**src/rtl/secuenciador_vectorial.sv**
```systemverilog
// Vector instruction sequencer: accepts one opcode, latches its decoded control bundle
// and issues it over VLEN elements in groups of LANES. Optional macro: SECUENCIADOR_BACK2BACK_EN.
module secuenciador_vectorial #(
  parameter int VLEN  = 16,
  parameter int LANES = 4
) (
  input  logic                                      clk,
  input  logic                                      reset,
  input  logic                                      instr_valid,
  output logic                                      instr_ready,
  input  logic [3:0]                                opcode_in,
  input  logic                                      stall_in,
  output logic                                      group_valid,
  output logic [((VLEN > 1) ? $clog2(VLEN) : 1)-1:0] elem_idx,
  output logic                                      last_group,
  output logic [13:0]                               ctrl_out,
  output logic [3:0]                                opcode_out,
  output logic                                      busy,
  output logic                                      done
);

  localparam int NGRP  = VLEN / LANES;
  localparam int IDX_W = (VLEN > 1) ? $clog2(VLEN) : 1;
  localparam int GRP_W = (NGRP > 1) ? $clog2(NGRP) : 1;
  localparam logic [IDX_W-1:0] IDX_STEP = IDX_W'(LANES);
  localparam logic [GRP_W-1:0] GRP_LAST = GRP_W'(NGRP - 1);

  typedef enum logic [0:0] {IDLE = 1'b0, ISSUE = 1'b1} state_t;

  // Bundle order: pc rdv rds dest op ad int sum_mem mem data mem_wr wb wrv wrs
  function automatic logic [13:0] decode(input logic [3:0] op);
    logic [13:0] c;
    case (op)
      4'b0000:                   c = 14'h0000;
      4'b0001, 4'b0010:          c = 14'h1006;
      4'b0011:                   c = 14'h1432;
      4'b0100:                   c = 14'h1438;
      4'b0101, 4'b1010, 4'b1011: c = 14'h1884;
      4'b0110, 4'b0111,
      4'b1000, 4'b1001:          c = 14'h1A84;
      4'b1100:                   c = 14'h0405;
      4'b1101:                   c = 14'h0905;
      4'b1110:                   c = 14'h1412;
      4'b1111:                   c = 14'h3458;
      default:                   c = 14'h0000;
    endcase
    return c;
  endfunction

  function automatic logic is_scalar(input logic [3:0] op);
    logic s;
    case (op)
      4'b0000, 4'b1100, 4'b1101, 4'b1111: s = 1'b1;
      default:                            s = 1'b0;
    endcase
    return s;
  endfunction

  state_t           state_r;
  logic [GRP_W-1:0] grp_r;
  logic [GRP_W-1:0] grp_inc_s;
  logic             group_valid_r;
  logic [IDX_W-1:0] elem_idx_r;
  logic             last_group_r;
  logic [13:0]      ctrl_r;
  logic [3:0]       opcode_r;
  logic             busy_r;
  logic             done_r;
  logic             instr_ready_s;
  logic             accept_s;
  logic [13:0]      dec_s;
  logic             load_last_s;

  // Handshake readiness, decode of the offered opcode and next group index
  always_comb begin
    instr_ready_s = 1'b0;
`ifdef SECUENCIADOR_BACK2BACK_EN
    if (state_r == IDLE) begin
      instr_ready_s = 1'b1;
    end else begin
      instr_ready_s = last_group_r && !stall_in;
    end
`else
    if (state_r == IDLE) begin
      instr_ready_s = 1'b1;
    end else begin
      instr_ready_s = 1'b0;
    end
`endif
    accept_s    = instr_valid && instr_ready_s;
    dec_s       = decode(opcode_in);
    load_last_s = is_scalar(opcode_in) || (GRP_LAST == {GRP_W{1'b0}});
    grp_inc_s   = grp_r + GRP_W'(1);
  end

  // Sequencer FSM with registered outputs; ctrl_out is zero outside ISSUE
  always_ff @(posedge clk) begin
    if (reset) begin
      state_r       <= IDLE;
      grp_r         <= {GRP_W{1'b0}};
      group_valid_r <= 1'b0;
      elem_idx_r    <= {IDX_W{1'b0}};
      last_group_r  <= 1'b0;
      ctrl_r        <= 14'h0000;
      opcode_r      <= 4'b0000;
      busy_r        <= 1'b0;
      done_r        <= 1'b0;
    end else begin
      done_r <= 1'b0;
      case (state_r)
        IDLE: begin
          if (accept_s) begin
            state_r       <= ISSUE;
            grp_r         <= {GRP_W{1'b0}};
            group_valid_r <= 1'b1;
            elem_idx_r    <= {IDX_W{1'b0}};
            last_group_r  <= load_last_s;
            ctrl_r        <= dec_s;
            opcode_r      <= opcode_in;
            busy_r        <= 1'b1;
          end else begin
            state_r <= IDLE;
          end
        end
        ISSUE: begin
          if (stall_in) begin
            state_r <= ISSUE;
          end else if (last_group_r) begin
            done_r <= 1'b1;
            if (accept_s) begin
              // Back-to-back: next instruction starts without a bubble
              state_r       <= ISSUE;
              grp_r         <= {GRP_W{1'b0}};
              group_valid_r <= 1'b1;
              elem_idx_r    <= {IDX_W{1'b0}};
              last_group_r  <= load_last_s;
              ctrl_r        <= dec_s;
              opcode_r      <= opcode_in;
              busy_r        <= 1'b1;
            end else begin
              state_r       <= IDLE;
              grp_r         <= {GRP_W{1'b0}};
              group_valid_r <= 1'b0;
              elem_idx_r    <= {IDX_W{1'b0}};
              last_group_r  <= 1'b0;
              ctrl_r        <= 14'h0000;
              busy_r        <= 1'b0;
            end
          end else begin
            grp_r        <= grp_inc_s;
            elem_idx_r   <= elem_idx_r + IDX_STEP;
            last_group_r <= (grp_inc_s == GRP_LAST);
          end
        end
        default: begin
          state_r       <= IDLE;
          group_valid_r <= 1'b0;
          ctrl_r        <= 14'h0000;
          busy_r        <= 1'b0;
          last_group_r  <= 1'b0;
        end
      endcase
    end
  end

  assign instr_ready = instr_ready_s;
  assign group_valid = group_valid_r;
  assign elem_idx    = elem_idx_r;
  assign last_group  = last_group_r;
  assign ctrl_out    = ctrl_r;
  assign opcode_out  = opcode_r;
  assign busy        = busy_r;
  assign done        = done_r;

endmodule

```
**config.mk**
```make
export PLATFORM = ihp-sg13g2
export DESIGN_NAME = secuenciador_vectorial
export DESIGN_NICKNAME = d
export VERILOG_FILES = /design/src/rtl/secuenciador_vectorial.sv
export SDC_FILE = /design/constraint.sdc
export NUM_CORES = 1
export LEC_CHECK = 0
export BUFFER_PORTS_ARGS = -buffer_cell sg13g2_buf_2
export CAP_MARGIN = 20
export CORE_AREA = 18 18 82 85
export CTS_BUF_LIST = sg13g2_buf_16
export CTS_CLUSTER_DIAMETER = 80
export DETAILED_ROUTE_END_ITERATION = 8
export DIE_AREA = 0 0 100 103
export PLACE_DENSITY = 0.91
export SLEW_MARGIN = 10
export SYNTH_ARGS = -nofsm -noshare
export SYNTH_HDL_FRONTEND = slang
export SYNTH_SLANG_ARGS = --single-unit
export TNS_END_PERCENT = 20
```
**constraint.sdc**
```tcl
create_clock -name clk -period 2.2 [get_ports clk]
set_input_delay 0.33 -clock clk [delete_from_list [all_inputs] [get_ports clk]]
set_output_delay 0.33 -clock clk [all_outputs]
set_load 0.01 [all_outputs]
```
## Yosys cells after proc, flatten, opt, wreduce, memory -nomap -nowiden

Memories as Yosys holds them, arrays and structs flattened.
Index checks and enable logic that the tools add are counted.

| storage, ports and cells | value |
|---|---|
| memory bits (read-only) | 224 |
| memories kept | 1 |
| output and inout port bits | 27 |
| RAM bits | 0 |
| word-level logic and storage cells | 59 |
| input port bits | 8 |
| register bits | 28 |
| bits in latches | 0 |

| cells by class | value |
|---|---|
| equal/unequal tests | 7 |
| order comparisons | 0 |
| shift-type cells | 0 |
| multiply operators | 0 |
| bitwise logic cells | 1 |
| divide/modulo/power cells | 0 |
| reduce and logical (&&, ||, !) cells | 7 |
| add/subtract/negate cells | 2 |
| muxes and demuxes | 33 |

Memory list:

| memory | words | width | read ports | clocked after memory_dff | write ports | RTL line | text |
|---|---|---|---|---|---|---|---|
| (name not given) | 16 | 14 | 1 | 0 | 0 | 33 | `case (op)` |

Operator list:

| cell | number |
|---|---|
| 14-bit two-way mux | 4 |
| 14-bit case mux with 2 select lines | 1 |
| 4-bit two-way mux | 6 |
| 4-bit case mux with 2 select lines | 2 |
| 1-bit two-way mux | 13 |
| 4-bit == test (second input constant) | 3 |
| 2-bit two-way mux | 3 |
| 1-bit case mux with 2 select lines | 3 |
| 4-bit by 3-bit adder with 4-bit output (second input constant) | 1 |
| 4-bit logical NOT | 1 |
| 2-bit != test (second input constant) | 2 |
| 2-bit case mux with 2 select lines | 1 |
| 2-bit AND reduction | 2 |
| 4-bit OR reduction | 1 |
| 3-bit AND reduction | 1 |
| 3-bit OR reduction | 1 |
| 2-bit by 1-bit adder with 2-bit output (second input constant) | 1 |
| 2-bit == test (second input constant) | 1 |
| 2-bit by 1-bit != test with 1-bit output (second input constant) | 1 |
| 1-bit logical AND | 1 |
| 1-bit inverter | 1 |

## Logic depth before layout (Yosys ltp)

Gate-level depths: netlist of the first run.

| logic depth | value |
|---|---|
| word-level depth | 7 |
| gate-level depth with buffers | 6 |

## Least setup slack after synthesis of the first run

No wires, ideal clock.

| timing path | value |
|---|---|
| kind | input -> register |
| start | input opcode_in[0] |
| end | register ctrl_r[5], in the netlist ctrl_out[5] |
| arrival time | 0.840 ns |
| buffers on the path | 1 |
| cell stages on the path | 5 |
| path slack | 1.243 ns |
| cell sequence | buf_4 -> or2_1 -> mux2_1 -> nor3_1 -> a21o_1 |

| on the way | value |
|---|---|
| word-level cells in the longest chain between the ends | 5 |
| elaborated cells on any way between the ends | 6 |
| those cells by class | 5 x mux; 1 x memory |

RTL lines:

| item | RTL line | text |
|---|---|---|
| start: declaration | 11 | `input logic [3:0] opcode_in,` |
| memory read 16 x 14 bit (*) | n/a |  |
| 14-bit two-way mux | 130 | `if (accept_s) begin` |
| 14-bit two-way mux | 128 | `end else if (last_group_r) begin` |
| 14-bit two-way mux | 126 | `if (stall_in) begin` |
| 14-bit case mux with 2 select lines (*) | 110 | `case (state_r)` |
| end signal: assignment | 118 | `ctrl_r <= dec_s;` |
| end signal: assignment | 137 | `ctrl_r <= dec_s;` |
| end: declaration | 65 | `logic [13:0] ctrl_r;` |

Every way passes the cells marked *; elsewhere a longest branch is shown, timed or not. The select of a mux whose other input is x is not followed.
A chain may end at the register's enable or synchronous reset.

## Worst setup path after layout of the first run

| timing path | value |
|---|---|
| start | register state_r |
| end | register ctrl_r[4], in the netlist ctrl_out[4] |

| on the way | value |
|---|---|
| word-level cells in the longest chain between the ends | 6 |
| elaborated cells on any way between the ends | 11 |
| those cells by class | 3 x eq/ne; 5 x mux; 1 x bitwise; 2 x reduce/logical |

RTL lines:

| item | RTL line | text |
|---|---|---|
| start: declaration | 59 | `state_t state_r;` |
| start signal: assignment | 99 | `state_r <= IDLE;` |
| start signal: assignment | 113 | `state_r <= ISSUE;` |
| start signal: assignment | 122 | `state_r <= IDLE;` |
| 1-bit two-way mux | 84 | `if (state_r == IDLE) begin` |
| 1-bit logical AND | 90 | `accept_s = instr_valid && instr_ready_s;` |
| 14-bit two-way mux | 130 |  |
| 14-bit two-way mux | 128 |  |
| 14-bit two-way mux | 126 |  |
| 14-bit case mux with 2 select lines | 110 |  |

Parallel ways exist; a longest one is shown, timed or not. The select of a mux whose other input is x is not followed.

==> results.md, run 1 <==
- Cell taking the most area after synthesis: dfrbpq_1
- R2R depth: 6
- Critical Path End Type: flop
- Synth top area cells: dfrbpq_1 (54%), nand2_1 (6.1%), a21oi_1 (3.6%)
- Max_cap viols: 0
- Die Y: around 100 um
- Final HPWL DP: 3463 um
- CTS resizes: 0
- Clock Tree Buf Depth: 2
- Inserted Diodes: 0
- Fraction of layout cells with a size suffix above 1: 0.2143
- # port buffers: 32
- Tap cell count: 0
- Post-CTS setup buffer count: 0
- Die ar.: 10,300 sq um
- Synth Flop Type: dfrbpq_1
- Syn_area_per_cell: 16.86 sq um
- Cell with the most instances after synthesis: dfrbpq_1
- Place WS: 903.8 ps
- Post-route DRC: 0
- Number of global-route vias before repair: approximately 1,100
- Final hold vios: 0
- Worst Path Required: 2210 ps
- Setup CP Type: reg2reg
- Final TNS setup: 0 ps
- Wire per inst: 21.96 um
- First-pass GRT wire length: around 7000 um
- HP Start: ctrl_out[3]$_SDFFE_PP0P_
- Netlist cell types: 30
- Min-Delay Path Class: reg2reg
- CTS buffer count: 5
- Clock Latency Late Sink: ~130 ps
- Clock transition at the registers of the reported paths: 20 ps
- GRT Util Overall: 0.06458
- Synth Instances: about 130
- CP startpoint: state_r$_SDFF_PP0_
- Drt total wl: 4305 um
- Clk sinks: 25
- Max-fanout violation count: 0
- # H-tree levels: 2
- Initial antenna violation count: 0
- Synthesized area: 2259 sq um
- Final Worst Setup Slack: around 980 ps
- Layout Nets: 203
- Synth cell count leaders: dfrbpq_1 (25), nand2_1 (19), a21oi_1 (9), nor2_1 (9), o21ai_1 (8)
- Post-synthesis sequential area ratio: 0.5422
- CTS Hold Bufs: 0
- Pre-antenna DRT Iters: 4
- PD cells: 412.5 nW/um^2
- Largest net degree at the start of global routing: 9
- ANT nets after route: 0
- Slew Viols, Final: 0
- Core ar.: 4072 sq um
- Slew headroom: 0.9090
- Chip width: around 100 um
- Reg-to-Reg Start: state_r$_SDFF_PP0_
- Yosys warning total: 1
- Fill count: 204
- DR iter-0 viols: 64
- CP startpoint kind: flop
- Clock Skew: 0.5760 ps
- Status: complete, no violations
- Arr. time, crit path: between 1000 and 1500 ps
- FF+latch count, synth: 25
- Worst-Margin Slew: 228.2 ps
- Vias per std cell: ~5.4
- Worst hold slack: ~280 ps
- CTS Root Cell: buf_16
- Num rows: 17
- Period minus WS final: 1217 ps
- Final Setup Violations: 0
- Via count: 1,059
- WHS Path Cells: 2
- VDD IR max: 3928 uV
- RSZ-0062 raised after global routing: no
- Layout area overhead: 29.16%
- Fmax: 0.8219 GHz
- GPL Wtd Cong: 0.4835
- Gr ovfl total: 0
- Final period util: 0.5530
- Crit-path max FO: 8
- CTS tree: built
- Initial core utilization: 0.5548
- P_leak: 88.59 nW
- Ports: 35
- Area fraction of the dominant cell type after synthesis: 0.5422
==> layout make-up <==
type	instances	area [sq um]	area share
Timing Repair Buffer	40	348.4	0.1194
Sequential cell	25	1225	0.4198
Multi-Input combinational cell	93	889.1	0.3047
Inverter	3	16.33	0.005597
Tie cell	27	196.0	0.06716
Clock buffer	5	226.8	0.07774
Clock inverter	3	16.33	0.005597
==> metal layers <==
| metal | wire (um) | GRT usage |
|---|---|---|
| Metal5 | 0 | 0 |
| Metal4 | 197 | 0.0009212 |
| Metal3 | 1804 | 0.09466 |
| Metal2 | 2303 | 0.1700 |
==> report_power, final <==
group          total, mW  switching [mW]  internal (mW)
logic             0.0844          0.0500         0.0344
clock network      0.469           0.134          0.335
registers          0.650         0.00858          0.642
==> state kept, by name (all words and copies together), names as in the netlist <==
signal      count
busy            1
last_group      1
state_r         1
ctrl_out       13
grp_r           2
done            1
opcode_out      4
elem_idx        2
==> critical path, cell delays in order (launching register included) <==
cell and delay [ps]:
dfrbpq_1 250, nand2b_2 160, and3_1 180, buf_1 140, buf_1 180, a22oi_1 120
o21ai_1 60
==> per-stage QoR <==
step	cells	total power, mW	util	cell area [sq um]
after floorplan	159	0.7096	-	2440
after global placement	188	0.7341	0.6569	2674
after detailed placement	188	0.7384	0.6569	2674
after CTS	196	1.211	0.7166	2918
after global routing	196	1.241	0.7166	2918
final	196	1.204	0.7166	2918
==> cells in the final DEF, fill, tap and decap left out <==
master / count
a21o_1: 6
a21oi_1: 9
a22oi_1: 5
and2_1: 4
and3_1: 3
buf_1: 8
buf_16: 5
buf_2: 32
dfrbpq_1: 25
inv_1: 6
mux2_1: 1
nand2_1: 19
nand2_2: 1
nand2b_1: 2
nand2b_2: 1
nand3_1: 6
nand3b_1: 2
nor2_1: 9
nor2b_1: 4
nor2b_2: 1
nor3_1: 5
nor4_1: 1
nor4_2: 1
o21ai_1: 8
or2_1: 2
or2_2: 1
tiehi: 25
tielo: 2
xnor2_1: 2
==> worst paths after layout <==
path / endpoint / slack [ps]
setup / recovery: ctrl_out[4]$_SDFFE_PP0P_ / 980
hold / removal: ctrl_out[3]$_SDFFE_PP0P_ / 280
setup reg to reg: ctrl_out[4]$_SDFFE_PP0P_ / 980
hold reg to reg: ctrl_out[3]$_SDFFE_PP0P_ / 280
==> logic make-up (layout without fill, tap and decap cells) <==
group | count (synthesis) | after routing | share of synthesized area
AO/OA/AOI/OAI | 28 | 28 | 0.1260
XOR/XNOR | 2 | 2 | 0.01285
buffers and inverters | 14 | 51 | 0.05784
flip-flops | 25 | 25 | 0.5422
multiplexers | 1 | 1 | 0.008033
other | 2 | 27 | 0.006426
AND/OR/NAND/NOR | 62 | 62 | 0.2466
(Power assumes the default switching activity.)
==> inputs of run 2 (changes only) <==
--- a/config.mk
+++ b/config.mk
@@ -7,12 +7,12 @@
 export LEC_CHECK = 0
 export BUFFER_PORTS_ARGS = -buffer_cell sg13g2_buf_2
 export CAP_MARGIN = 20
-export CORE_AREA = 18 18 82 85
+export CORE_AREA = 18 18 89 92
 export CTS_BUF_LIST = sg13g2_buf_16
 export CTS_CLUSTER_DIAMETER = 80
 export DETAILED_ROUTE_END_ITERATION = 8
-export DIE_AREA = 0 0 100 103
-export PLACE_DENSITY = 0.91
+export DIE_AREA = 0 0 107 110
+export PLACE_DENSITY = 0.8
 export SLEW_MARGIN = 10
 export SYNTH_ARGS = -nofsm -noshare
 export SYNTH_HDL_FRONTEND = slang
==> constraint.sdc (replaced) <==
create_clock -name clk -period 1.07 [get_ports clk]
set_input_delay 0.1605 -clock clk [delete_from_list [all_inputs] [get_ports clk]]
set_output_delay 0.1605 -clock clk [all_outputs]
set_load 0.01 [all_outputs]
==> results.md, run 2 (synthesized netlist as in run 1, its figures left out) <==
- Status: complete, no violations
- Clock transition at the registers of the reported paths: roughly 20 ps
- Max-fanout violation count: 0
- R2R depth: 5
- P_leak: 150.0 nW
- Post-CTS setup buffer count: 0
- Num rows: 19
- Ports: 35
- First-pass GRT wire length: 7034 um
- Fraction of layout cells with a size suffix above 1: 0.2323
- GRT Util Overall: 0.05635
- # H-tree levels: 2
- Routed length on Metal4: 77 um
- Arr. time, crit path: about 940 ps
- Setup CP Type: reg2reg
- Metal2 Use GR: 0.1491
- Initial antenna violation count: 0
- Wire per inst: 22.48 um
- VDD IR max: 9592 uV
- Chip width: 107 um
- WHS Path Cells: 3
- Busiest grt layer: Metal2
- Total power: 2.485 mW
- Crit-path max cell delay: roughly 220 ps
- Worst hold slack: 250.6 ps
- Final period util: 0.8709
- GR Util Metal3: 0.08262
- Layout Nets: 205
- Clock Tree Buf Depth: 2
- Core ar.: a little over 5000 sq um
- Crit-path max FO: 8
- PD cells: 845.3 nW/um^2
- Clock Skew: roughly 1.9 ps
- Final Setup Violations: 0
- Via count: 1,038
- CTS Root Cell: buf_16
- Metal3 wire length: 1777 um
- Critical Path End Type: flop
- Final Util: 0.5800
- Final hold vios: 0
- Slew headroom: 0.9088
- Vias per std cell: 5.242
- Critical Path Slowest Stage Cell: dfrbpq_1
- Leading cell type in the layout, fill and taps excluded: buf_2
- Place WS: 109.1 ps
- CTS buffer count: 5
- CTS resizes: 0
- Inserted Diodes: 0
- Gr ovfl total: 0
- Clock Latency Late Sink: 130 ps
- Die ar.: 11,770 sq um
- Cell Chain, Critical Path: nand3b_1 -> and3_1 -> buf_2 -> a22oi_1 -> o21ai_1
- RSZ-0062 raised after global routing: no
- Layout area overhead: 30.12%
- Tap cell count: 0
- Worst Path Required: 1080 ps
- CP startpoint kind: flop
- Fill count: 274
- Clk sinks: 25
- Final Worst Setup Slack: 138.2 ps
- Period minus WS final: 931.8 ps
- DR iter-0 viols: between 80 and 90
- Fmax: 1.073 GHz
- Final TNS setup: 0 ps
- Number of global-route vias before repair: 1,078
- Grt Metal4 use: 0
- Slew Viols, Final: 0
- Most frequent cells in the layout: buf_2 (35), tiehi (25), dfrbpq_1 (24)
- Drt total wl: 4452 um
- GPL Wtd Cong: about 0.49
- CTS tree: built
- Max_cap viols: 0
- Final HPWL DP: 3623 um
- # port buffers: 32
- CTS Hold Bufs: 0
- Die Y: between 100 and 150 um
- Max reg flops: 13
- Post-route DRC: 0
- Min-Delay Path Class: in2reg
- Detailed-routing wirelength on Metal2: 2597 um
- Pre-antenna DRT Iters: 4
- Largest net degree at the start of global routing: 9
- Initial core utilization: 0.4458
- ANT nets after route: 0
- Worst-Margin Slew: 228.6 ps
## run 2: path summary, 6_finish.rpt
path	start	endpoint	slack, ps
setup / recovery	last_group$_SDFFE_PP0P_	ctrl_out[4]$_SDFFE_PP0P_	140
hold reg to reg	ctrl_out[3]$_SDFFE_PP0P_	ctrl_out[3]$_SDFFE_PP0P_	290
setup reg to reg	last_group$_SDFFE_PP0P_	ctrl_out[4]$_SDFFE_PP0P_	140
hold / removal	opcode_in[3]	opcode_out[3]$_SDFFE_PP0P_	250
## run 2: layer usage
metal	vias up	part of all wire
Metal1	570	-
Metal4	0	0.017
Metal3	14	0.40
Metal2	454	0.58
Metal5	-	0
## run 2: area by class of cell
cell class / count / area [sq um] / share of cell area
Clock buffer: 5 / 226.8 / 0.07716
Clock inverter: 3 / 16.33 / 0.005556
Inverter: 3 / 16.33 / 0.005556
Multi-Input combinational cell: 93 / 889.1 / 0.3025
Sequential cell: 25 / 1227 / 0.4173
Tie cell: 27 / 196.0 / 0.06667
Timing Repair Buffer: 42 / 368.3 / 0.1253
## run 2: report_power, final
group	switching [mW]	internal [mW]
Combinational	0.105	0.0736
Clock	0.279	0.689
Sequential	0.0176	1.32
## run 2: metrics by stage
stage,instances,instance area [sq um]
floorplan,159,2440
global placement,190,2693
detailed placement,190,2693
CTS,198,2936
global route,198,2939
finish,198,2939
## run 2: critical path, delay by kind of cell (launching register included)
| kind | cells | cell delay (ps) |
|---|---|---|
| compound gates | 2 | 160 |
| buf+inv | 1 | 120 |
| flops | 1 | 220 |
| simple gates | 2 | 310 |
==> inputs of run 3 (changes only) <==
--- a/config.mk
+++ b/config.mk
@@ -7,11 +7,13 @@
 export LEC_CHECK = 0
 export BUFFER_PORTS_ARGS = -buffer_cell sg13g2_buf_2
 export CAP_MARGIN = 20
-export CORE_AREA = 18 18 89 92
+export CELL_PAD_IN_SITES_DETAIL_PLACEMENT = 0
+export CELL_PAD_IN_SITES_GLOBAL_PLACEMENT = 1
+export CORE_AREA = 18 18 113 88
 export CTS_BUF_LIST = sg13g2_buf_16
 export CTS_CLUSTER_DIAMETER = 80
 export DETAILED_ROUTE_END_ITERATION = 8
-export DIE_AREA = 0 0 107 110
+export DIE_AREA = 0 0 131 106
 export PLACE_DENSITY = 0.8
 export SLEW_MARGIN = 10
 export SYNTH_ARGS = -nofsm -noshare
==> results.md, run 3 (synthesized netlist as in run 1, its figures left out) <==
- ANT nets after route: 0
- Slew Viols, Final: 0
- Chip width: 131 um
- Num rows: 18
- Core ar.: roughly 6400 sq um
- CTS tree: built
- Routed length on Metal4: 10 um
- Worst r2r dst: ctrl_out[12]$_SDFFE_PP0P_
- R2R depth: 5
- VDD IR max: between 3000 and 4000 uV
- GRT Util Overall: 0.04773
- Worst hold slack: between 150 and 200 ps
- Max-fanout violation count: 0
- Final hold vios: 0
- Metal2 Use GR: 0.1148
- Min-Delay Path Class: in2reg
- Fmax: 1.051 GHz
- Setup CP Type: reg2reg
- Fraction of layout cells with a size suffix above 1: 0.2300
- Grt Metal4 use: 0
- # H-tree levels: 2
- Die ar.: 13,890 sq um
- Clock Skew: 1.152 ps
- Post-route DRC: 0
- Detailed-routing wirelength on Metal2: around 2200 um
- Critical Path End Type: flop
- First-pass GRT wire length: 7084 um
- Die Y: 106 um
- Gr ovfl total: 0
- Pre-antenna DRT Iters: 4
- Largest net degree at the start of global routing: 9
- Arr. time, crit path: between 900 and 1000 ps
- WHS Path Cells: 2
- Clock Latency Late Sink: 140 ps
- Status: complete, no violations
- Busiest grt layer: Metal2
- Max reg flops: 13
- Clk sinks: 25
- Slew headroom: 0.8974
- Drt total wl: 4373 um
- Clock transition at the registers of the reported paths: 20 ps
- DR iter-0 viols: 38
- Number of global-route vias before repair: 1,110
- Period minus WS final: 951.5 ps
- Tap cell count: 0
- CTS Root Cell: buf_16
- Final period util: 0.8892
- Inserted Diodes: 0
- HP Start: reset
- CP startpoint kind: flop
- Most frequent cells in the layout: buf_2 (34), dfrbpq_1 (25), tiehi (25)
- CTS buffer count: 5
- Wire per inst: 21.87 um
- # port buffers: 32
- Ports: 35
- Crit-path max FO: 7
- Metal3 wire length: 2127 um
- Final HPWL DP: approximately 3400 um
- Initial core utilization: 0.3511
- CTS Hold Bufs: 0
- GR Util Metal3: 0.08109
- Clock Tree Buf Depth: 2
- RSZ-0062 raised after global routing: no
- Reg-to-Reg Start: state_r$_SDFF_PP0_
- Max_cap viols: 0
- Final Setup Violations: 0
- Reg-to-reg slack, setup: 120 ps
- Worst Path Required: 1070 ps
- Initial antenna violation count: 0
- PD cells: 839.5 nW/um^2
- Via count: 1,032
- Hold Path End: last_group$_SDFFE_PP0P_
- Worst-Margin Slew: approximately 260 ps
- Final TNS setup: 0 ps
- Layout Nets: 207
- GPL Wtd Cong: 0.5042
- Layout area overhead: 31.33%
- Leading cell type in the layout, fill and taps excluded: buf_2
- Vias per std cell: 5.160
- P_leak: 229.1 nW
run 3: worst max path at each step:
stage                             startpoint                         to  slack (ps)  cells after the start
after floorplan           state_r$_SDFF_PP0_  ctrl_out[12]$_SDFFE_PP0P_         210                      6
after global routing      state_r$_SDFF_PP0_   ctrl_out[6]$_SDFFE_PP0P_          20                      4
after detailed placement  state_r$_SDFF_PP0_   ctrl_out[9]$_SDFFE_PP0P_          60                      5
after global placement    state_r$_SDFF_PP0_   ctrl_out[8]$_SDFFE_PP0P_         130                      5
after CTS                 state_r$_SDFF_PP0_  ctrl_out[12]$_SDFFE_PP0P_          40                      5
final                     state_r$_SDFF_PP0_  ctrl_out[12]$_SDFFE_PP0P_         120                      5
run 3: timing repair:
action | 4_1_cts | 5_1_grt
setup buffers | 0 | 2
gates resized for setup | 0 | 1
endpoints found under the hold margin | 0 | 0
setup endpoints to repair | 0 | 9
run 3: layer usage:
| layer | vias up | part of all wire |
|---|---|---|
| Metal1 | 573 | - |
| Metal2 | 455 | 0.51 |
| Metal3 | 4 | 0.49 |
| Metal4 | 0 | 0.0023 |
| Metal5 | - | 0 |
run 3: metrics by stage:
stage / cell area, sq um / instances / total power, mW / setup slack [ps] / util
after global placement: 2709 / 190 / 1.521 / 133.0 / 0.4210
after CTS: 2952 / 198 / 2.512 / 36.55 / 0.4588
after floorplan: 2440 / 159 / 1.459 / 205.2 / -
after global routing: 2967 / 200 / 2.580 / 22.85 / 0.4611
after detailed placement: 2709 / 190 / 1.525 / 57.18 / 0.4210
final: 2967 / 200 / 2.490 / 118.5 / 0.4611
run 3: worst max-delay path: stages, from the launching register on:
cell	delay, ps
dfrbpq_1	240
nand2b_2	140
and3_2	190
buf_2	130
nand2_1	70
o21ai_1	40
run 3: cell type report:
| type | instances | area [sq um] |
|---|---|---|
| inverter | 3 | 16.33 |
| clock buffer | 5 | 226.8 |
| sequential | 25 | 1225 |
| clock inverter | 3 | 16.33 |
| tie | 27 | 196.0 |
| fill | 412 | 3467 |
| multi-input combinational | 93 | 889.1 |
| timing repair buffer | 44 | 397.4 |
run 3: power breakdown:
group	internal (mW)	switching, mW	total (mW)
combinational	0.0782	0.104	0.182
sequential	1.32	0.0168	1.34
clock	0.689	0.283	0.972
